[config.mk]
export PLATFORM = ihp-sg13g2
export DESIGN_NAME = instr_sequencer
export DESIGN_NICKNAME = d
export VERILOG_FILES = /design/src/rtl/instr_seq_pkg.sv /design/src/rtl/instr_sequencer_addr_stepper.sv /design/src/rtl/instr_sequencer.sv
export SDC_FILE = /design/constraint.sdc
export NUM_CORES = 1
export LEC_CHECK = 0
export BUFFER_PORTS_ARGS = -buffer_cell sg13g2_buf_2
export CAP_MARGIN = 20
export CORE_MARGIN = 20
export CORE_UTILIZATION = 38
export CTS_CLUSTER_SIZE = 4
export DETAILED_ROUTE_END_ITERATION = 8
export HOLD_SLACK_MARGIN = 0.1
export SLEW_MARGIN = 10
export SYNTH_ARGS = -nofsm -noshare
export SYNTH_HDL_FRONTEND = slang
export SYNTH_SLANG_ARGS = --single-unit
[constraint.sdc]
create_clock -name clock -period 2.4 [get_ports clock]
set_clock_uncertainty 0.2 [all_clocks]
set_input_delay 0.12 -clock clock [delete_from_list [all_inputs] [get_ports clock]]
set_output_delay 0.12 -clock clock [all_outputs]
set_load 0.1 [all_outputs]
[src/rtl/instr_seq_pkg.sv]
// instr_seq_pkg: shared constants, field positions, FSM states and the
// beat-count helper for the instruction sequencer.
package instr_seq_pkg;

   localparam int INSTR_W = 26;
   localparam int CNT_W   = 6;

   localparam logic [1:0] OP_MOVE  = 2'b00;
   localparam logic [1:0] OP_BLOCK = 2'b01;
   localparam logic [1:0] OP_IO    = 2'b10;
   localparam logic [1:0] OP_CTRL  = 2'b11;

   localparam int OP_HI  = 25;
   localparam int OP_LO  = 24;
   localparam int SUB_HI = 23;
   localparam int SUB_LO = 22;
   localparam int SRC_HI = 21;
   localparam int SRC_LO = 14;
   localparam int DST_HI = 13;
   localparam int DST_LO = 6;
   localparam int CNT_HI = 5;
   localparam int CNT_LO = 0;

   typedef enum logic [2:0] {
      ST_IDLE,
      ST_FETCH,
      ST_LOAD,
      ST_ISSUE,
      ST_DONE
   } state_e;

   // Moves and block transfers run for count beats (0 means 1); IO/CTRL are single-beat.
   function automatic logic [CNT_W-1:0] calc_beats(input logic [INSTR_W-1:0] w);
      logic [CNT_W-1:0] cnt;
      cnt = w[CNT_HI:CNT_LO];
      case (w[OP_HI:OP_LO])
         OP_MOVE, OP_BLOCK: calc_beats = (cnt == '0) ? CNT_W'(1) : cnt;
         OP_IO, OP_CTRL:    calc_beats = CNT_W'(1);
         default:           calc_beats = CNT_W'(1);
      endcase
   endfunction

endpackage

[src/rtl/instr_sequencer_addr_stepper.sv]
// addr_stepper: per-instruction beat offset, remaining-beat down-counter and
// the two 8-bit wrapping address adders. A freshly prefetched word can be
// presented straight from the load inputs before it has been captured.
module addr_stepper
   import instr_seq_pkg::*;
(
   input  logic             clock,
   input  logic             reset,
   input  logic             ld,
   input  logic             fresh,
   input  logic             adv,
   input  logic [7:0]       ld_src,
   input  logic [7:0]       ld_dst,
   input  logic [CNT_W-1:0] ld_beats,
   output logic [7:0]       next_source,
   output logic [7:0]       next_destination,
   output logic             last
);

   logic [7:0]       src_q, src_d;
   logic [7:0]       dst_q, dst_d;
   logic [CNT_W-1:0] off_q, off_d;
   logic [CNT_W-1:0] rem_q, rem_d;
   logic [7:0]       cur_src, cur_dst;
   logic [CNT_W-1:0] cur_off, cur_rem;
   logic [CNT_W-1:0] base_off, base_rem;

   // Current beat view; addresses wrap naturally in 8 bits.
   always_comb begin
      cur_src          = fresh ? ld_src   : src_q;
      cur_dst          = fresh ? ld_dst   : dst_q;
      cur_off          = fresh ? '0       : off_q;
      cur_rem          = fresh ? ld_beats : rem_q;
      next_source      = cur_src + 8'(cur_off);
      next_destination = cur_dst + 8'(cur_off);
      last             = (cur_rem == CNT_W'(1));
   end

   // Load restarts the counters; a consumed non-final beat advances them.
   always_comb begin
      src_d    = ld ? ld_src : src_q;
      dst_d    = ld ? ld_dst : dst_q;
      base_off = ld ? '0 : off_q;
      base_rem = ld ? ld_beats : rem_q;
      off_d    = adv ? base_off + 1'b1 : base_off;
      rem_d    = adv ? base_rem - 1'b1 : base_rem;
   end

   // Counter and base-address registers.
   always_ff @(posedge clock) begin
      if (reset) begin
         src_q <= '0;
         dst_q <= '0;
         off_q <= '0;
         rem_q <= '0;
      end else begin
         src_q <= src_d;
         dst_q <= dst_d;
         off_q <= off_d;
         rem_q <= rem_d;
      end
   end

endmodule

[src/rtl/instr_sequencer.sv]
// instr_sequencer: fetches 26-bit instruction words in order and presents
// each as one or more address beats to a consumer.
// Optional feature macro: INSTR_SEQ_PREFETCH_EN -- reads the next word while
// the final beat is presented so back-to-back instructions have no bubbles.
module instr_sequencer
   import instr_seq_pkg::*;
#(
   parameter int IMEM_DEPTH = 8192,
   parameter int PC_W       = 13
)
(
   input  logic               clock,
   input  logic               reset,
   input  logic               run,
   output logic [PC_W-1:0]    imem_addr,
   output logic               imem_rd,
   input  logic [INSTR_W-1:0] imem_rdata,
   input  logic               step_ready,
   output logic [INSTR_W-1:0] instruction,
   output logic               instr_valid,
   output logic [7:0]         next_source,
   output logic [7:0]         next_destination,
   output logic               last_beat,
   output logic               done
);

`ifdef INSTR_SEQ_PREFETCH_EN
   localparam logic PF_EN = 1'b1;
`else
   localparam logic PF_EN = 1'b0;
`endif

   // IMEM_DEPTH must equal 2**PC_W so the last word sits at pc all-ones.
   localparam logic [PC_W-1:0] PC_LAST = PC_W'(IMEM_DEPTH - 1);

   state_e               state_q, state_d;
   logic [PC_W-1:0]      pc_q, pc_d;
   logic [INSTR_W-1:0]   instr_q, instr_d;
   logic                 fresh_q, fresh_d;
   logic                 issue, final_beat, pf_rd;
   logic                 stp_ld, stp_adv, stp_last;

   // Output decode; a fresh prefetched word is shown directly from memory
   // during its first cycle and captured at the end of it.
   always_comb begin
      issue       = (state_q == ST_ISSUE);
      final_beat  = issue && stp_last;
      pf_rd       = PF_EN && final_beat && (pc_q != PC_LAST);
      imem_rd     = (state_q == ST_FETCH) || pf_rd;
      imem_addr   = pf_rd ? pc_q + 1'b1 : pc_q;
      instruction = fresh_q ? imem_rdata : instr_q;
      instr_valid = issue;
      last_beat   = final_beat;
      done        = (state_q == ST_DONE);
   end

   // Sequencing: fetch, load, issue beats, then advance pc or finish.
   always_comb begin
      state_d = state_q;
      pc_d    = pc_q;
      instr_d = instr_q;
      fresh_d = 1'b0;
      stp_ld  = 1'b0;
      stp_adv = 1'b0;
      case (state_q)
         ST_IDLE: begin
            if (run) state_d = ST_FETCH;
         end
         ST_FETCH: begin
            state_d = ST_LOAD;
         end
         ST_LOAD: begin
            instr_d = imem_rdata;
            stp_ld  = 1'b1;
            state_d = ST_ISSUE;
         end
         ST_ISSUE: begin
            if (fresh_q) begin
               instr_d = imem_rdata;
               stp_ld  = 1'b1;
            end
            if (step_ready) begin
               if (!stp_last) begin
                  stp_adv = 1'b1;
               end else begin
                  pc_d = pc_q + 1'b1;
                  if (pc_q == PC_LAST) begin
                     state_d = ST_DONE;
                  end else if (!run) begin
                     state_d = ST_IDLE;
                  end else if (PF_EN) begin
                     state_d = ST_ISSUE;
                     fresh_d = 1'b1;
                  end else begin
                     state_d = ST_FETCH;
                  end
               end
            end
         end
         ST_DONE: begin
            state_d = ST_DONE;
         end
         default: state_d = ST_IDLE;
      endcase
   end

   // FSM state, program counter and held instruction.
   always_ff @(posedge clock) begin
      if (reset) begin
         state_q <= ST_IDLE;
         pc_q    <= '0;
         instr_q <= '0;
         fresh_q <= 1'b0;
      end else begin
         state_q <= state_d;
         pc_q    <= pc_d;
         instr_q <= instr_d;
         fresh_q <= fresh_d;
      end
   end

   addr_stepper u_stepper (
      .clock            (clock),
      .reset            (reset),
      .ld               (stp_ld),
      .fresh            (fresh_q),
      .adv              (stp_adv),
      .ld_src           (imem_rdata[SRC_HI:SRC_LO]),
      .ld_dst           (imem_rdata[DST_HI:DST_LO]),
      .ld_beats         (calc_beats(imem_rdata)),
      .next_source      (next_source),
      .next_destination (next_destination),
      .last             (stp_last)
   );

endmodule

=== Word-level counts from Yosys, hierarchy flattened ===
Index checks and enable logic that the tools add are counted.

* Word-level logic and storage cells: 52
* Output and inout bits: 59
* Register bits after elaboration: 70

* Bitwise gates (word level): 1
* Multiplexer cells: 17
* Equal/unequal tests: 12
* Reductions and logical operators: 10
* Add/sub/neg operators: 5

{| class="wikitable"
|+ Operator list
! operator !! count
|-
| 2-to-1 mux 6 bit || 5
|-
| 2-to-1 mux 26 bit || 1
|-
| adder 8 x 6 -> 8 bit || 2
|-
| one-hot mux 3 bit (5 select lines) || 1
|-
| adder 13 x 1 -> 13 bit, second input constant || 1
|-
| == test 13 bit, second input constant || 1
|-
| 2-to-1 mux 3 bit || 4
|-
| one-hot mux 6 bit (2 select lines) || 1
|-
| adder 6 x 1 -> 6 bit, second input constant || 1
|-
| == test 3 x 2 -> 1 bit, second input constant || 2
|-
| == test 6 x 1 -> 1 bit, second input constant || 1
|-
| zero test 6 bit || 1
|-
| AND reduction 3 bit || 2
|-
| subtractor 6 x 1 -> 6 bit, second input constant || 1
|-
| 2-to-1 mux 1 bit || 5
|-
| == test 2 bit, second input constant || 2
|-
| inequality test 2 bit, second input constant || 2
|-
| OR reduction 2 bit || 2
|-
| == test 3 x 1 -> 1 bit, second input constant || 1
|-
| == test 3 bit, second input constant || 1
|-
| zero test 3 bit || 1
|-
| == test 2 x 1 -> 1 bit, second input constant || 1
|-
| zero test 2 bit || 1
|-
| inequality test 2 x 1 -> 1 bit, second input constant || 1
|-
| 4 further kinds || 4
|}

=== Depth between registers and ports, before layout ===
Gate-level depths: netlist of run 1.

* Depth after elaboration: 6
* Mapped depth: 7
* Depth with buffers taken out: 6

=== By module ===
From an unflattened synthesis of run 1, not the netlist that was laid out.

* Cells, all modules: 494
* Area total of the unflattened synthesis: 7458.8 um2

{| class="wikitable"
|+ Modules (own cells, without submodules)
! module !! cells an instance !! seq. area each (um2) !! area each (um2) !! instances
|-
| addr_stepper || 268 || 1371.7 || 3779.3 || 1
|-
| instr_sequencer || 226 || 2057.5 || 3679.6 || 1
|}

=== Worst setup path after synthesis of run 1 ===
OpenSTA, ideal clock, no wires.

* Path kind: register to output
* From: reg u_stepper.src_q[0]
* To: out next_source[5]
* Path slack: 0.148 ns
* Stages on the path, launching flop included: 7
* Path buffers: 0
* Data arrival time: 1.932 ns
* Required time: 2.080 ns
* Path through: dfrbpq_1 a22oi_1 or4_1 a22oi_1 a21o_1 o21ai_1 xnor2_1

* Longest elaborated chain between the ends: 1

{| class="wikitable"
|+ Ends and longest elaborated chain
! item !! line !! source
|-
| start, declared || instr_sequencer_addr_stepper.sv:20 || <nowiki>logic [7:0] src_q, src_d;</nowiki>
|-
| start signal, assigned || instr_sequencer_addr_stepper.sv:57 || <nowiki>src_q <= src_d;</nowiki>
|-
| adder 8 x 6 -> 8 bit || instr_sequencer_addr_stepper.sv:34 || <nowiki>next_source = cur_src + 8'(cur_off);</nowiki>
|-
| end, declared || instr_sequencer.sv:21 || <nowiki>output logic [7:0] next_source,</nowiki>
|}

No other way between the ends.

=== Worst setup path in the final report of run 1 ===
* From: reg u_stepper.off_q[0]
* To: out next_source[7]

* Longest elaborated chain between the ends: 1

{| class="wikitable"
|+ Ends and longest elaborated chain
! item !! line !! source
|-
| start, declared || instr_sequencer_addr_stepper.sv:22 || <nowiki>logic [CNT_W-1:0] off_q, off_d;</nowiki>
|-
| start signal, assigned || instr_sequencer_addr_stepper.sv:54 || <nowiki>off_q <= '0;</nowiki>
|-
| start signal, assigned || instr_sequencer_addr_stepper.sv:59 || <nowiki>off_q <= off_d;</nowiki>
|-
| adder 8 x 6 -> 8 bit || instr_sequencer_addr_stepper.sv:34 ||
|}

No other way between the ends.

==> results_tabular.tex, run 1 <==
\begin{tabular}{lr}
\hline
Metric & Value \\
\hline
\multicolumn{2}{l}{\textbf{Outcome}} \\
\quad Outcome & finished, final reports clean \\
\multicolumn{2}{l}{\textbf{Route}} \\
\quad Metal4 Routed Length & between 90 and 100 um \\
\quad DR vias/cell & between 5 and 6 \\
\quad Antenna Nets Post-Route & 0 \\
\quad Routed len/inst & roughly 22 um \\
\quad Metal3 wirelength from detailed routing & roughly 5800 um \\
\quad Number of optimization iterations in the first detailed-route pass & 4 \\
\quad Total routed wire length on the Metal2 layer & 7000 um \\
\quad Remaining DRCs & 0 \\
\quad Wire length reported by the detailed router & about 13000 um \\
\quad Highest layer used for signal routing & Metal5 \\
\quad Detailed router's first-iteration violation count & about 150 \\
\quad Vias & between 3000 and 4000 \\
\multicolumn{2}{l}{\textbf{Setup path}} \\
\quad Launching instance or port of the critical path & u\_stepper.off\_q[0]\$\_SDFF\_PP0\_ \\
\quad CP Capture Type & primary output \\
\quad Top fanout value on the critical path & 8 \\
\quad Startpoint types & flop \\
\quad Worst Setup Path Type & reg -> out \\
\quad CP Data Required Time & roughly 2.1 ns \\
\quad Critical Path Sink & next\_source[7] \\
\quad Source of the worst register-to-register timing path & state\_q[1]\$\_SDFFE\_PP0P\_ \\
\quad Data arrival time at the worst-slack endpoint & around 1.8 ns \\
\quad Worst reg2reg endpoint & instr\_q[23]\$\_SDFFE\_PP0P\_ \\
\quad Slack of the worst reg-to-reg path & 0.29 ns \\
\quad Number of cells traversed by the worst register-to-register path & 8 \\
\quad Largest incremental delay on the critical path & 0.30 ns \\
\quad CP Cell Sequence & buf\_1 -> a22oi\_1 -> or4\_1 -> a221oi\_1 -> nor4\_1 -> a21oi\_1 -> xor2\_1 -> buf\_2 \\
\quad Slowest stage cell on the critical path & sg13g2\_or4\_1 \\
\multicolumn{2}{l}{\textbf{Timing}} \\
\quad Max Slew Vio Count & 0 \\
\quad Number of max-fanout violations in the final report & 0 \\
\quad Unrepaired setup endpoints after global routing & false \\
\quad Headroom to the max-slew limit & roughly 82\% \\
\quad Worst Tran Pin Value & 0.461 ns \\
\quad Number of setup violations in the final report & 0 \\
\quad Final Cycle Share & between 80 and 90\% \\
\quad Maximum achievable frequency & around 460 MHz \\
\quad Hold Violations, Final & 0 \\
\quad Tmin final & roughly 2.2 ns \\
\quad Final critical-path setup slack & about 0.25 ns \\
\quad Final setup TNS & 0 ns \\
\quad Hold Slack & a little over 0.1 ns \\
\multicolumn{2}{l}{\textbf{Clock network}} \\
\quad \# clock sinks & 54 \\
\quad Level count of the clock H-tree & 3 \\
\quad Clock Pin Slew Worst Setup and Hold Paths & around 0.05 ns \\
\quad CTS tree & done \\
\quad Post-CTS setup-driven buffer insertion count & 0 \\
\quad Root buffer cell & sg13g2\_buf\_4 \\
\quad Clock buffer count from CTS & 9 \\
\quad Clock Latency Late Sink & about 0.24 ns \\
\quad Buffer depth of the longest clock path & 2 \\
\multicolumn{2}{l}{\textbf{Final layout}} \\
\quad FF/Latch Area & around 2600 um2 \\
\quad Fillers & 889 \\
\quad Finished layout cell area & between 7000 and 8000 um2 \\
\quad Antenna diodes & 0 \\
\quad Area of combinational cells with multiple inputs & 2950 um2 \\
\quad Layout Nets & approximately 610 \\
\quad Ratio of cells with drive above 1 in the final layout & 17.3\% \\
\quad Area growth from synthesis to layout & 33.7\% \\
\multicolumn{2}{l}{\textbf{Logic synthesis}} \\
\quad Top cells by area in the synthesized netlist & sg13g2\_dfrbpq\_1 (45\%), sg13g2\_nand2\_1 (9.4\%), sg13g2\_xnor2\_1 (6.2\%), sg13g2\_a21oi\_1 (5.6\%), sg13g2\_xor2\_1 (4.7\%) \\
\quad Area share of the largest cell type after synthesis & between 40\% and 50\% \\
\quad Cell taking the most area after synthesis & sg13g2\_dfrbpq\_1 \\
\quad Proportion of synthesized chip area in sequential cells & 45.1\% \\
\quad Compound-cell area share of the yosys netlist & between 10\% and 20\% \\
\quad Cells after Synth & roughly 390 \\
\quad \#FFs+latches synth & 54 \\
\quad Share of synthesized area spent on multiplexers & under 10\% \\
\quad Parity-gate share of the synthesized area counting xor and xnor cells & 10.9\% \\
\quad Main combinational cell family by area after synthesis & simple AND/OR/NAND/NOR gates \\
\quad Avg Synthesized Cell Area & about 15 um2 \\
\quad Mapped Area & a little under 6000 um2 \\
\quad Synth unique cells & 31 \\
\quad Number of warning messages in the yosys log & 1 \\
\quad Synthesized-area fraction occupied by and/or/nand/nor cells & 26.9\% \\
\multicolumn{2}{l}{\textbf{Floorplan}} \\
\quad \# rows & 32 \\
\quad I/O pins & between 80 and 90 \\
\quad Die width & roughly 160 um \\
\quad Tapcell count & 0 \\
\quad Die H & 164 um \\
\quad Area enclosed by the die boundary & 27000 um2 \\
\quad Area of the core & $\sim$15000 um2 \\
\quad Effective utilization at floorplan & between 30\% and 40\% \\
\multicolumn{2}{l}{\textbf{Placed design}} \\
\quad Port bufs & between 80 and 90 \\
\quad Setup slack at placement & about 0.53 ns \\
\quad HPWL after detailed placement & between 9000 and 10000 um \\
\quad Placement Cell Area & 7030 um2 \\
\quad Final weighted congestion of routability-driven global placement & 0.508 \\
\multicolumn{2}{l}{\textbf{Global route}} \\
\quad Overflow after GRT & 0 \\
\quad Initial antenna violation count & 0 \\
\quad Largest net degree at the start of global routing & 9 \\
\quad Global Route Usage Sum & under 10\% \\
\quad First-pass GRT wire length & between 20000 and 25000 um \\
\quad Vias in the first global route & between 3000 and 4000 \\
\multicolumn{2}{l}{\textbf{Flow run}} \\
\quad Max Cap Viol & 0 \\
\multicolumn{2}{l}{\textbf{Worst hold path}} \\
\quad Hold Crit Depth & 2 \\
\quad HP Class & reg -> reg \\
\multicolumn{2}{l}{\textbf{Pwr}} \\
\quad Maximum vdd drop & around 0.006 V \\
\quad Cell Pwr Density & 258 nW/um2 \\
\quad Static power due to leakage & 0.481 uW \\
\hline
\end{tabular}
==> per-layer routing <==
metal | GRT usage (%) | up-vias
Metal4 | 0 | 2
Metal1 | - | 1684
Metal3 | 10.0 | 29
Metal5 | 0 | -
Metal2 | 16.7 | 1408
==> cell type report <==
type | instances | share of cell area [%]
inverters | 13 | 0.926
repair buffers | 153 | 20.9
clock buffers | 9 | 1.67
multi-input cells | 299 | 37.6
clock inverters | 2 | 0.139
tie cells | 54 | 5.00
flip-flops and latches | 54 | 33.7
==> worst max-delay path, delay by kind of cell, from the launching register on <==
kind	cells	cell delay [ns]
flops	1	0.23
xor+xnor	1	0.12
compound gates	3	0.43
simple gates	2	0.41
buf+inv	2	0.40
==> how the worst min path moves through the flow <==
stage	from	endpoint	slack, ns
6_report	instr_q[22]$_SDFFE_PP0P_	instr_q[22]$_SDFFE_PP0P_	0.10
2_1_floorplan	imem_rdata[0]	instr_q[0]$_SDFFE_PP0P_	0.03
4_1_cts	instr_q[22]$_SDFFE_PP0P_	instr_q[22]$_SDFFE_PP0P_	0.10
5_1_grt	instr_q[22]$_SDFFE_PP0P_	instr_q[22]$_SDFFE_PP0P_	0.13
3_3_place_gp	instr_q[22]$_SDFFE_PP0P_	instr_q[22]$_SDFFE_PP0P_	0.09
3_5_place_dp	instr_q[22]$_SDFFE_PP0P_	instr_q[22]$_SDFFE_PP0P_	0.09
==> logic make-up after synthesis <==
family	Yosys count
and+or+nand+nor	187
muxes	5
buffers and inverters	35
other	1
xor gates and xnor gates	44
AOI/OAI and AO/OA	63
DFF	54
==> power by group <==
group          internal [uW]  switching [uW]  total (uW)
clock network            141             205         346
registers               1260            23.9        1280
logic                    125             271         396
==> metrics by stage <==
step / total power (uW) / utilization (%) / cells
4_1_cts: 2040 / 52.3 / 584
3_5_place_dp: 1660 / 46.9 / 532
3_3_place_gp: 1650 / 46.9 / 532
6_report: 2030 / 52.3 / 584
2_1_floorplan: 1570 / - / 442
5_1_grt: 2100 / 52.3 / 584
==> cells in the mapped netlist (all sizes together) <==
master / n
and3: 4
nor2: 35
nand3: 13
nand2: 76
nor3: 17
a221oi: 9
or2: 3
or4: 4
nor2b: 10
o21ai: 10
and2: 5
xor2: 19
dfrbpq: 54
or3: 3
a21oi: 36
xnor2: 25
a21o: 3
buf: 22
inv: 13
nor4: 6
a22oi: 5
tiehi: 1
mux2: 5
nand4: 4
nand3b: 2
nand2b: 5
==> flip-flops by register name, indices dropped and copies added, names as in the netlist <==
register         cells
u_stepper.rem_q      6
u_stepper.dst_q      7
imem_addr           13
u_stepper.src_q      7
state_q              3
instr_q             12
u_stepper.off_q      6
==> what timing repair did <==
item                                    in CTS  in global routing
hold buffers                                41                  0
hold endpoints to repair                    47                  0
resized for setup                            0                  0
endpoints found under the setup margin       0                  0
==> placed cells by master (no fill, tap or decap), drive strengths merged <==
cell and n:
a21o 3, a21oi 36, a221oi 9, a22oi 5, and2 5, and3 4, buf 121, dfrbpq 54
dlygate4sd3 41, inv 15, mux2 5, nand2 76, nand2b 5, nand3 13, nand3b 2, nand4 4
nor2 35, nor2b 10, nor3 17, nor4 6, o21ai 10, or2 3, or3 3, or4 4
tiehi 54, xnor2 25, xor2 19
(Power assumes the default switching activity.)
==> run 2: changes to the inputs <==
- clock period: 2.4 -> 2 ns (I/O delays scaled with it)
==> results_tabular.tex, run 2 (same netlist as run 1, synthesis figures left out) <==
\begin{tabular}{lr}
\hline
Metric & Value \\
\hline
\multicolumn{2}{l}{\textbf{Outcome}} \\
\quad Outcome & finished, final reports clean (unchanged) \\
\multicolumn{2}{l}{\textbf{Setup path}} \\
\quad Slack of the worst reg-to-reg path & 0.31 ns (was 0.29 ns) \\
\quad Worst reg2reg endpoint & u\_stepper.rem\_q[5]\$\_SDFF\_PP0\_ (was instr\_q[23]\$\_SDFFE\_PP0P\_) \\
\quad CP Data Required Time & 1.70 ns (was 2.08 ns) \\
\quad Number of cells traversed by the worst register-to-register path & 7 (was 8) \\
\quad Source of the worst register-to-register timing path & state\_q[1]\$\_SDFFE\_PP0P\_ (unchanged) \\
\quad Startpoint types & flop (unchanged) \\
\quad Worst Setup Path Type & reg -> out (unchanged) \\
\quad CP Capture Type & primary output (unchanged) \\
\quad Launching instance or port of the critical path & u\_stepper.off\_q[2]\$\_SDFF\_PP0\_ (was u\_stepper.off\_q[0]\$\_SDFF\_PP0\_) \\
\quad Data arrival time at the worst-slack endpoint & 1.60 ns (was 1.83 ns) \\
\quad Top fanout value on the critical path & 7 (was 8) \\
\multicolumn{2}{l}{\textbf{Clock network}} \\
\quad Clock Latency Late Sink & 0.24 ns (about the same) \\
\quad Root buffer cell & sg13g2\_buf\_4 (unchanged) \\
\quad Clock buffer count from CTS & 9 (unchanged) \\
\quad Level count of the clock H-tree & 3 (unchanged) \\
\quad \# clock sinks & 54 (unchanged) \\
\quad CTS tree & done (unchanged) \\
\quad Clock Pin Slew Worst Setup and Hold Paths & 0.05 ns (about the same) \\
\quad Buffer depth of the longest clock path & 2 (unchanged) \\
\multicolumn{2}{l}{\textbf{Pwr}} \\
\quad Seq pwr share & 63.1\% (was 63.4\%) \\
\quad Cell Pwr Density & 314 nW/um2 (was 258 nW/um2) \\
\quad Cell internal power dissipation & 1840 uW (was 1520 uW) \\
\quad Power after layout & 2440 uW (was 2030 uW) \\
\quad Maximum vdd drop & 0.00717 V (was 0.00592 V) \\
\quad Static power due to leakage & 0.481 uW (about the same) \\
\quad Logic pwr share & 19.0\% (was 19.5\%) \\
\quad Clock network power share & 17.9\% (was 17.1\%) \\
\quad Switching power total & 597 uW (was 500 uW) \\
\quad Sw frac & 24.5\% (was 24.7\%) \\
\multicolumn{2}{l}{\textbf{Global route}} \\
\quad Initial antenna violation count & 0 (unchanged) \\
\quad Vias in the first global route & 3117 (was 3166) \\
\quad First-pass GRT wire length & 19900 um (was 20200 um) \\
\quad Largest net degree at the start of global routing & 9 (unchanged) \\
\quad Global Route Usage Sum & 6.48\% (was 6.49\%) \\
\quad Overflow after GRT & 0 (unchanged) \\
\multicolumn{2}{l}{\textbf{Floorplan}} \\
\quad Effective utilization at floorplan & 39.1\% (unchanged) \\
\quad Area enclosed by the die boundary & 27000 um2 (unchanged) \\
\quad \# rows & 32 (unchanged) \\
\quad Die width & 164 um (unchanged) \\
\quad Die H & 164 um (unchanged) \\
\quad Tapcell count & 0 (unchanged) \\
\quad I/O pins & 89 (unchanged) \\
\quad Area of the core & 15000 um2 (unchanged) \\
\multicolumn{2}{l}{\textbf{Worst hold path}} \\
\quad HP Class & reg -> reg (unchanged) \\
\quad Hold path start & instr\_q[23]\$\_SDFFE\_PP0P\_ (was instr\_q[22]\$\_SDFFE\_PP0P\_) \\
\quad WHS Endpoint & instr\_q[23]\$\_SDFFE\_PP0P\_ (was instr\_q[22]\$\_SDFFE\_PP0P\_) \\
\quad Hold Crit Depth & 2 (unchanged) \\
\multicolumn{2}{l}{\textbf{Route}} \\
\quad Vias & 3044 (was 3123) \\
\quad Total routed wire length on the Metal2 layer & 7300 um (was 7000 um) \\
\quad Detailed router's first-iteration violation count & 145 (was 152) \\
\quad Metal4 Routed Length & 194 um (was 96 um) \\
\quad Remaining DRCs & 0 (unchanged) \\
\quad Metal3 wirelength from detailed routing & 5310 um (was 5810 um) \\
\quad Number of optimization iterations in the first detailed-route pass & 4 (unchanged) \\
\quad Wire length reported by the detailed router & 12800 um (was 12900 um) \\
\quad Routed len/inst & 22.0 um (was 22.1 um) \\
\quad Antenna Nets Post-Route & 0 (unchanged) \\
\quad DR vias/cell & 5.23 (was 5.35) \\
\multicolumn{2}{l}{\textbf{Final layout}} \\
\quad Leading cell types in the layout, fill and taps excluded & sg13g2\_buf\_2 (86), sg13g2\_nand2\_1 (76), sg13g2\_tiehi (54) (was sg13g2\_buf\_2 (88), sg13g2\_nand2\_1 (76), sg13g2\_dfrbpq\_1 (54), sg13g2\_tiehi (54), sg13g2\_dlygate4sd3\_1 (41)) \\
\quad Area of combinational cells with multiple inputs & 2960 um2 (was 2950 um2) \\
\quad FF/Latch Area & 2670 um2 (was 2650 um2) \\
\quad Most common cell after layout, fill and taps aside & sg13g2\_buf\_2 (unchanged) \\
\quad Antenna diodes & 0 (unchanged) \\
\quad Number of flip-flops in the largest register & 13 (unchanged) \\
\quad Layout Nets & 608 (was 614) \\
\quad Finished layout cell area & 7780 um2 (was 7840 um2) \\
\quad Fillers & 896 (was 889) \\
\quad Ratio of cells with drive above 1 in the final layout & 19.9\% (was 17.3\%) \\
\quad Area growth from synthesis to layout & 32.7\% (was 33.7\%) \\
\multicolumn{2}{l}{\textbf{Placed design}} \\
\quad HPWL after detailed placement & 10100 um (was 9930 um) \\
\quad Final weighted congestion of routability-driven global placement & 0.510 (was 0.508) \\
\quad Port bufs & 88 (unchanged) \\
\quad Placement Cell Area & 7070 um2 (was 7030 um2) \\
\multicolumn{2}{l}{\textbf{Timing}} \\
\quad Max Slew Vio Count & 0 (unchanged) \\
\quad Worst Tran Pin Value & 0.397 ns (was 0.461 ns) \\
\quad Number of setup violations in the final report & 0 (unchanged) \\
\quad Headroom to the max-slew limit & 84.2\% (was 81.6\%) \\
\quad Tmin final & approximately 1.9 ns \\
\quad Final Cycle Share & a little over nine tenths \\
\quad Final setup TNS & 0 ns (unchanged) \\
\quad Hold Violations, Final & 0 (unchanged) \\
\quad Number of max-fanout violations in the final report & 0 (unchanged) \\
\quad Hold Slack & 0.101 ns (about the same) \\
\quad Maximum achievable frequency & $\sim$530 MHz \\
\multicolumn{2}{l}{\textbf{Flow run}} \\
\quad Max Cap Viol & 0 (unchanged) \\
\hline
\end{tabular}
run 2: cell count changes in the layout (fill, tap and decap cells not counted), moves of 2 or more:
cell	delta
sg13g2_buf_2	-2
sg13g2_buf_4	+3
sg13g2_dfrbpq_1	-11
sg13g2_a21oi_1	-2
sg13g2_buf_1	+8
sg13g2_dlygate4sd3_1	-12
sg13g2_a21oi_2	+2
sg13g2_dfrbpq_2	+11
run 2: what timing repair did:
item / CTS / global route
hold buffers: 29 / 0
endpoints found under the hold margin: 45 / 0
setup buffers: 0 / 4
endpoints found under the setup margin: 0 / 6
resized for setup: 0 / 7
run 2: stage by stage:
| step | setup WS, ns | util, % | std cells |
|---|---|---|---|
| finish | 0.100 | 52.0 | 582 |
| detailed placement | 0.337 | 47.2 | 534 |
| global route | -0.00171 | 52.0 | 582 |
| floorplan | -0.0291 | - | 442 |
| global placement | 0.395 | 47.2 | 534 |
| CTS | 0.0508 | 51.5 | 578 |
run 2: power by group through the flow:
stage	clock network (uW)	logic, uW	registers, uW
floorplan	0	222	1660
global placement	0	423	1560
detailed placement	0	426	1560
global route	502	495	1540
finish	438	463	1540
CTS	464	462	1540
run 2: metal layers:
layer | global-route usage (%) | part of all wire, % | vias up
Metal5 | 0 | 0 | -
Metal1 | - | - | 1678
Metal2 | 17.3 | 57 | 1323
Metal3 | 9.46 | 41 | 43
Metal4 | 0.0684 | 1.5 | 0
run 2: how the worst max path moves through the flow:
stage	endpoint	slack [ns]	cells past startpoint
finish	next_destination[7]	0.10	8
global route	next_source[7]	-0.002	7
CTS	next_source[5]	0.05	7
detailed placement	next_source[5]	0.34	7
global placement	next_destination[7]	0.40	8
floorplan	next_source[7]	-0.03	6
run 2: area by class of cell:
type,instances,area share [%]
Clock buffer,13,2.05
Clock inverter,2,0.140
Inverter,13,0.933
Multi-Input combinational cell,299,38.0
Sequential cell,54,34.3
Tie cell,54,5.04
Timing Repair Buffer,147,19.6
run 2: worst max-delay path, stage by stage, from the launching register on:
cell and delay, ns:
sg13g2_dfrbpq_1 0.23, sg13g2_buf_1 0.13, sg13g2_nor3_1 0.10, sg13g2_nor2_1 0.08, sg13g2_a21oi_1 0.21, sg13g2_a221oi_1 0.14
sg13g2_a21o_1 0.13, sg13g2_o21ai_1 0.10, sg13g2_buf_2 0.24
==> run 3: changes to the inputs <==
- clock period: 2 -> 2.2 ns (I/O delays scaled with it)
==> results_tabular.tex, run 3 (same netlist as run 1, synthesis figures left out) <==
\begin{tabular}{lr}
\hline
Metric & Value \\
\hline
\multicolumn{2}{l}{\textbf{Outcome}} \\
\quad Outcome & finished, final reports clean (unchanged) \\
\multicolumn{2}{l}{\textbf{Timing}} \\
\quad Headroom to the max-slew limit & 83.1\% (was 84.2\%) \\
\quad Max Slew Vio Count & 0 (unchanged) \\
\quad Maximum achievable frequency & roughly 490 MHz \\
\quad Final setup TNS & 0 ns (unchanged) \\
\quad Tmin final & 2.06 ns \\
\quad Hold Violations, Final & 0 (unchanged) \\
\quad Unrepaired setup endpoints after global routing & false \\
\quad Final Cycle Share & around 94\% \\
\quad Number of setup violations in the final report & 0 (unchanged) \\
\quad Number of max-fanout violations in the final report & 0 (unchanged) \\
\quad Worst Tran Pin Value & 0.424 ns (was 0.397 ns) \\
\multicolumn{2}{l}{\textbf{Setup path}} \\
\quad Number of cells traversed by the worst register-to-register path & 7 (unchanged) \\
\quad CP Capture Type & primary output (unchanged) \\
\quad Slack of the worst reg-to-reg path & 0.42 ns (was 0.31 ns) \\
\quad Largest incremental delay on the critical path & 0.30 ns (was 0.24 ns) \\
\quad Data arrival time at the worst-slack endpoint & 1.75 ns (was 1.60 ns) \\
\quad Startpoint types & flop (unchanged) \\
\quad Worst Setup Path Type & reg -> out (unchanged) \\
\quad CP Cell Sequence & buf\_1 -> a22oi\_1 -> or4\_1 -> a221oi\_1 -> nor4\_1 -> a21oi\_1 -> xor2\_1 -> buf\_8 (was buf\_1 -> nor3\_1 -> nor2\_1 -> a21oi\_1 -> a221oi\_1 -> a21o\_1 -> o21ai\_1 -> buf\_2) \\
\quad Worst reg2reg endpoint & instr\_q[24]\$\_SDFFE\_PP0P\_ (was u\_stepper.rem\_q[5]\$\_SDFF\_PP0\_) \\
\quad CP Data Required Time & 1.89 ns (was 1.70 ns) \\
\quad Top fanout value on the critical path & 6 (was 7) \\
\quad Source of the worst register-to-register timing path & state\_q[1]\$\_SDFFE\_PP0P\_ (unchanged) \\
\quad Slowest stage cell on the critical path & sg13g2\_or4\_1 (was sg13g2\_buf\_2) \\
\multicolumn{2}{l}{\textbf{Clock network}} \\
\quad Clock Pin Slew Worst Setup and Hold Paths & 0.06 ns (was 0.05 ns) \\
\quad Clock Latency Late Sink & 0.24 ns (about the same) \\
\quad CTS tree & done (unchanged) \\
\quad Root buffer cell & sg13g2\_buf\_4 (unchanged) \\
\quad Clock buffer count from CTS & 9 (unchanged) \\
\quad \# clock sinks & 54 (unchanged) \\
\quad Level count of the clock H-tree & 3 (unchanged) \\
\quad Buffer depth of the longest clock path & 2 (unchanged) \\
\multicolumn{2}{l}{\textbf{Floorplan}} \\
\quad Area of the core & 15000 um2 (unchanged) \\
\quad Area enclosed by the die boundary & 27000 um2 (unchanged) \\
\quad Die H & 164 um (unchanged) \\
\quad \# rows & 32 (unchanged) \\
\quad Effective utilization at floorplan & 39.1\% (unchanged) \\
\quad I/O pins & 89 (unchanged) \\
\quad Die width & 164 um (unchanged) \\
\quad Tapcell count & 0 (unchanged) \\
\multicolumn{2}{l}{\textbf{Final layout}} \\
\quad Layout Nets & 620 (was 608) \\
\quad Antenna diodes & 0 (unchanged) \\
\quad Number of flip-flops in the largest register & 13 (unchanged) \\
\quad Most common cell after layout, fill and taps aside & sg13g2\_buf\_2 (unchanged) \\
\quad Fillers & 868 (was 896) \\
\quad Area growth from synthesis to layout & 36.3\% (was 32.7\%) \\
\quad Leading cell types in the layout, fill and taps excluded & sg13g2\_buf\_2 (85), sg13g2\_nand2\_1 (76), sg13g2\_tiehi (54) (was sg13g2\_buf\_2 (86), sg13g2\_nand2\_1 (76), sg13g2\_tiehi (54)) \\
\quad Post-route core utilization & 53.3\% (was 52.0\%) \\
\quad FF/Latch Area & 2650 um2 (was 2670 um2) \\
\quad Area of combinational cells with multiple inputs & 2950 um2 (was 2960 um2) \\
\quad Ratio of cells with drive above 1 in the final layout & 17.8\% (was 19.9\%) \\
\multicolumn{2}{l}{\textbf{Placed design}} \\
\quad HPWL after detailed placement & 10100 um (about the same) \\
\quad Port bufs & 88 (unchanged) \\
\quad Final weighted congestion of routability-driven global placement & 0.509 (was 0.510) \\
\multicolumn{2}{l}{\textbf{Worst hold path}} \\
\quad Hold path start & instr\_q[4]\$\_SDFFE\_PP0P\_ (was instr\_q[23]\$\_SDFFE\_PP0P\_) \\
\quad WHS Endpoint & instr\_q[4]\$\_SDFFE\_PP0P\_ (was instr\_q[23]\$\_SDFFE\_PP0P\_) \\
\quad HP Class & reg -> reg (unchanged) \\
\quad Hold Crit Depth & 2 (unchanged) \\
\multicolumn{2}{l}{\textbf{Route}} \\
\quad Wire length reported by the detailed router & 13000 um (was 12800 um) \\
\quad DR vias/cell & 5.25 (was 5.23) \\
\quad Antenna Nets Post-Route & 0 (unchanged) \\
\quad Detailed router's first-iteration violation count & 143 (was 145) \\
\quad Remaining DRCs & 0 (unchanged) \\
\quad Routed len/inst & 21.9 um (was 22.0 um) \\
\quad Number of optimization iterations in the first detailed-route pass & 4 (unchanged) \\
\quad Vias & 3123 (was 3044) \\
\multicolumn{2}{l}{\textbf{Global route}} \\
\quad Largest net degree at the start of global routing & 9 (unchanged) \\
\quad First-pass GRT wire length & 20200 um (was 19900 um) \\
\quad Global Route Usage Sum & 6.61\% (was 6.48\%) \\
\quad Vias in the first global route & 3214 (was 3117) \\
\quad Initial antenna violation count & 0 (unchanged) \\
\quad Overflow after GRT & 0 (unchanged) \\
\multicolumn{2}{l}{\textbf{Pwr}} \\
\quad Maximum vdd drop & 0.00373 V (was 0.00717 V) \\
\quad Static power due to leakage & 0.477 uW (was 0.481 uW) \\
\quad Cell Pwr Density & 282 nW/um2 (was 314 nW/um2) \\
\multicolumn{2}{l}{\textbf{Flow run}} \\
\quad Max Cap Viol & 0 (unchanged) \\
\hline
\end{tabular}
[run 3: changes by cell type in the layout (fill, tap and decap cells not counted), sizes merged]
cell / delta
dlygate4sd3: +15
buf: -2
[run 3: layout make-up]
| type | instances | share of cell area (%) |
|---|---|---|
| Multi-Input combinational cell | 299 | 36.9 |
| Sequential cell | 54 | 33.2 |
| Timing Repair Buffer | 159 | 21.8 |
| Tie cell | 54 | 4.90 |
| Clock buffer | 14 | 2.09 |
| Inverter | 13 | 0.908 |
| Clock inverter | 2 | 0.136 |
[run 3: worst max path at each step]
stage                                    startpoint                  end  depth (start not counted)
floorplan           u_stepper.dst_q[1]$_SDFFE_PP0P_  next_destination[7]                          6
global placement      u_stepper.off_q[1]$_SDFF_PP0_       next_source[5]                          8
detailed placement    u_stepper.off_q[1]$_SDFF_PP0_  next_destination[5]                          8
CTS                   u_stepper.off_q[1]$_SDFF_PP0_       next_source[7]                          8
global route          u_stepper.off_q[1]$_SDFF_PP0_       next_source[7]                          8
finish                u_stepper.off_q[1]$_SDFF_PP0_       next_source[7]                          8
[run 3: critical path: cells and delay by family, from the launching register on]
kind                   cells  cell delay [ns]
AO/OA/AOI/OAI              3             0.42
XOR/XNOR                   1             0.15
buffers and inverters      2             0.29
flip-flops                 1             0.24
AND/OR/NAND/NOR            2             0.42
[run 3: power breakdown]
part           switching, uW  internal [uW]
registers               25.2           1370
clock network            236            180
logic                    297            143
[run 3: stage by stage]
stage               hold slack, ns  worst slack (ns)  power (uW)  instance area (um2)  cells
floorplan                   0.0158            0.0257        1710                 6250    442
global placement            0.0816             0.468        1800                 7040    533
detailed placement          0.0863             0.400        1810                 7040    533
CTS                          0.112            0.0894        2270                 7940    593
global route                 0.130           0.00276        2340                 7990    595
finish                       0.106             0.139        2250                 7990    595
[run 3: timing repair]
item,CTS,global route
resized for setup,0,5
hold buffers,44,0
endpoints found under the hold margin,46,0
endpoints found under the setup margin,0,6
setup buffers,0,2
[run 3: routing by layer]
layer	GRT usage (%)	routed length, um	vias to the layer above
Metal1	-	-	1704
Metal3	10.2	5660	30
Metal4	0	182	0
Metal5	0	0	-
Metal2	17.0	7180	1389
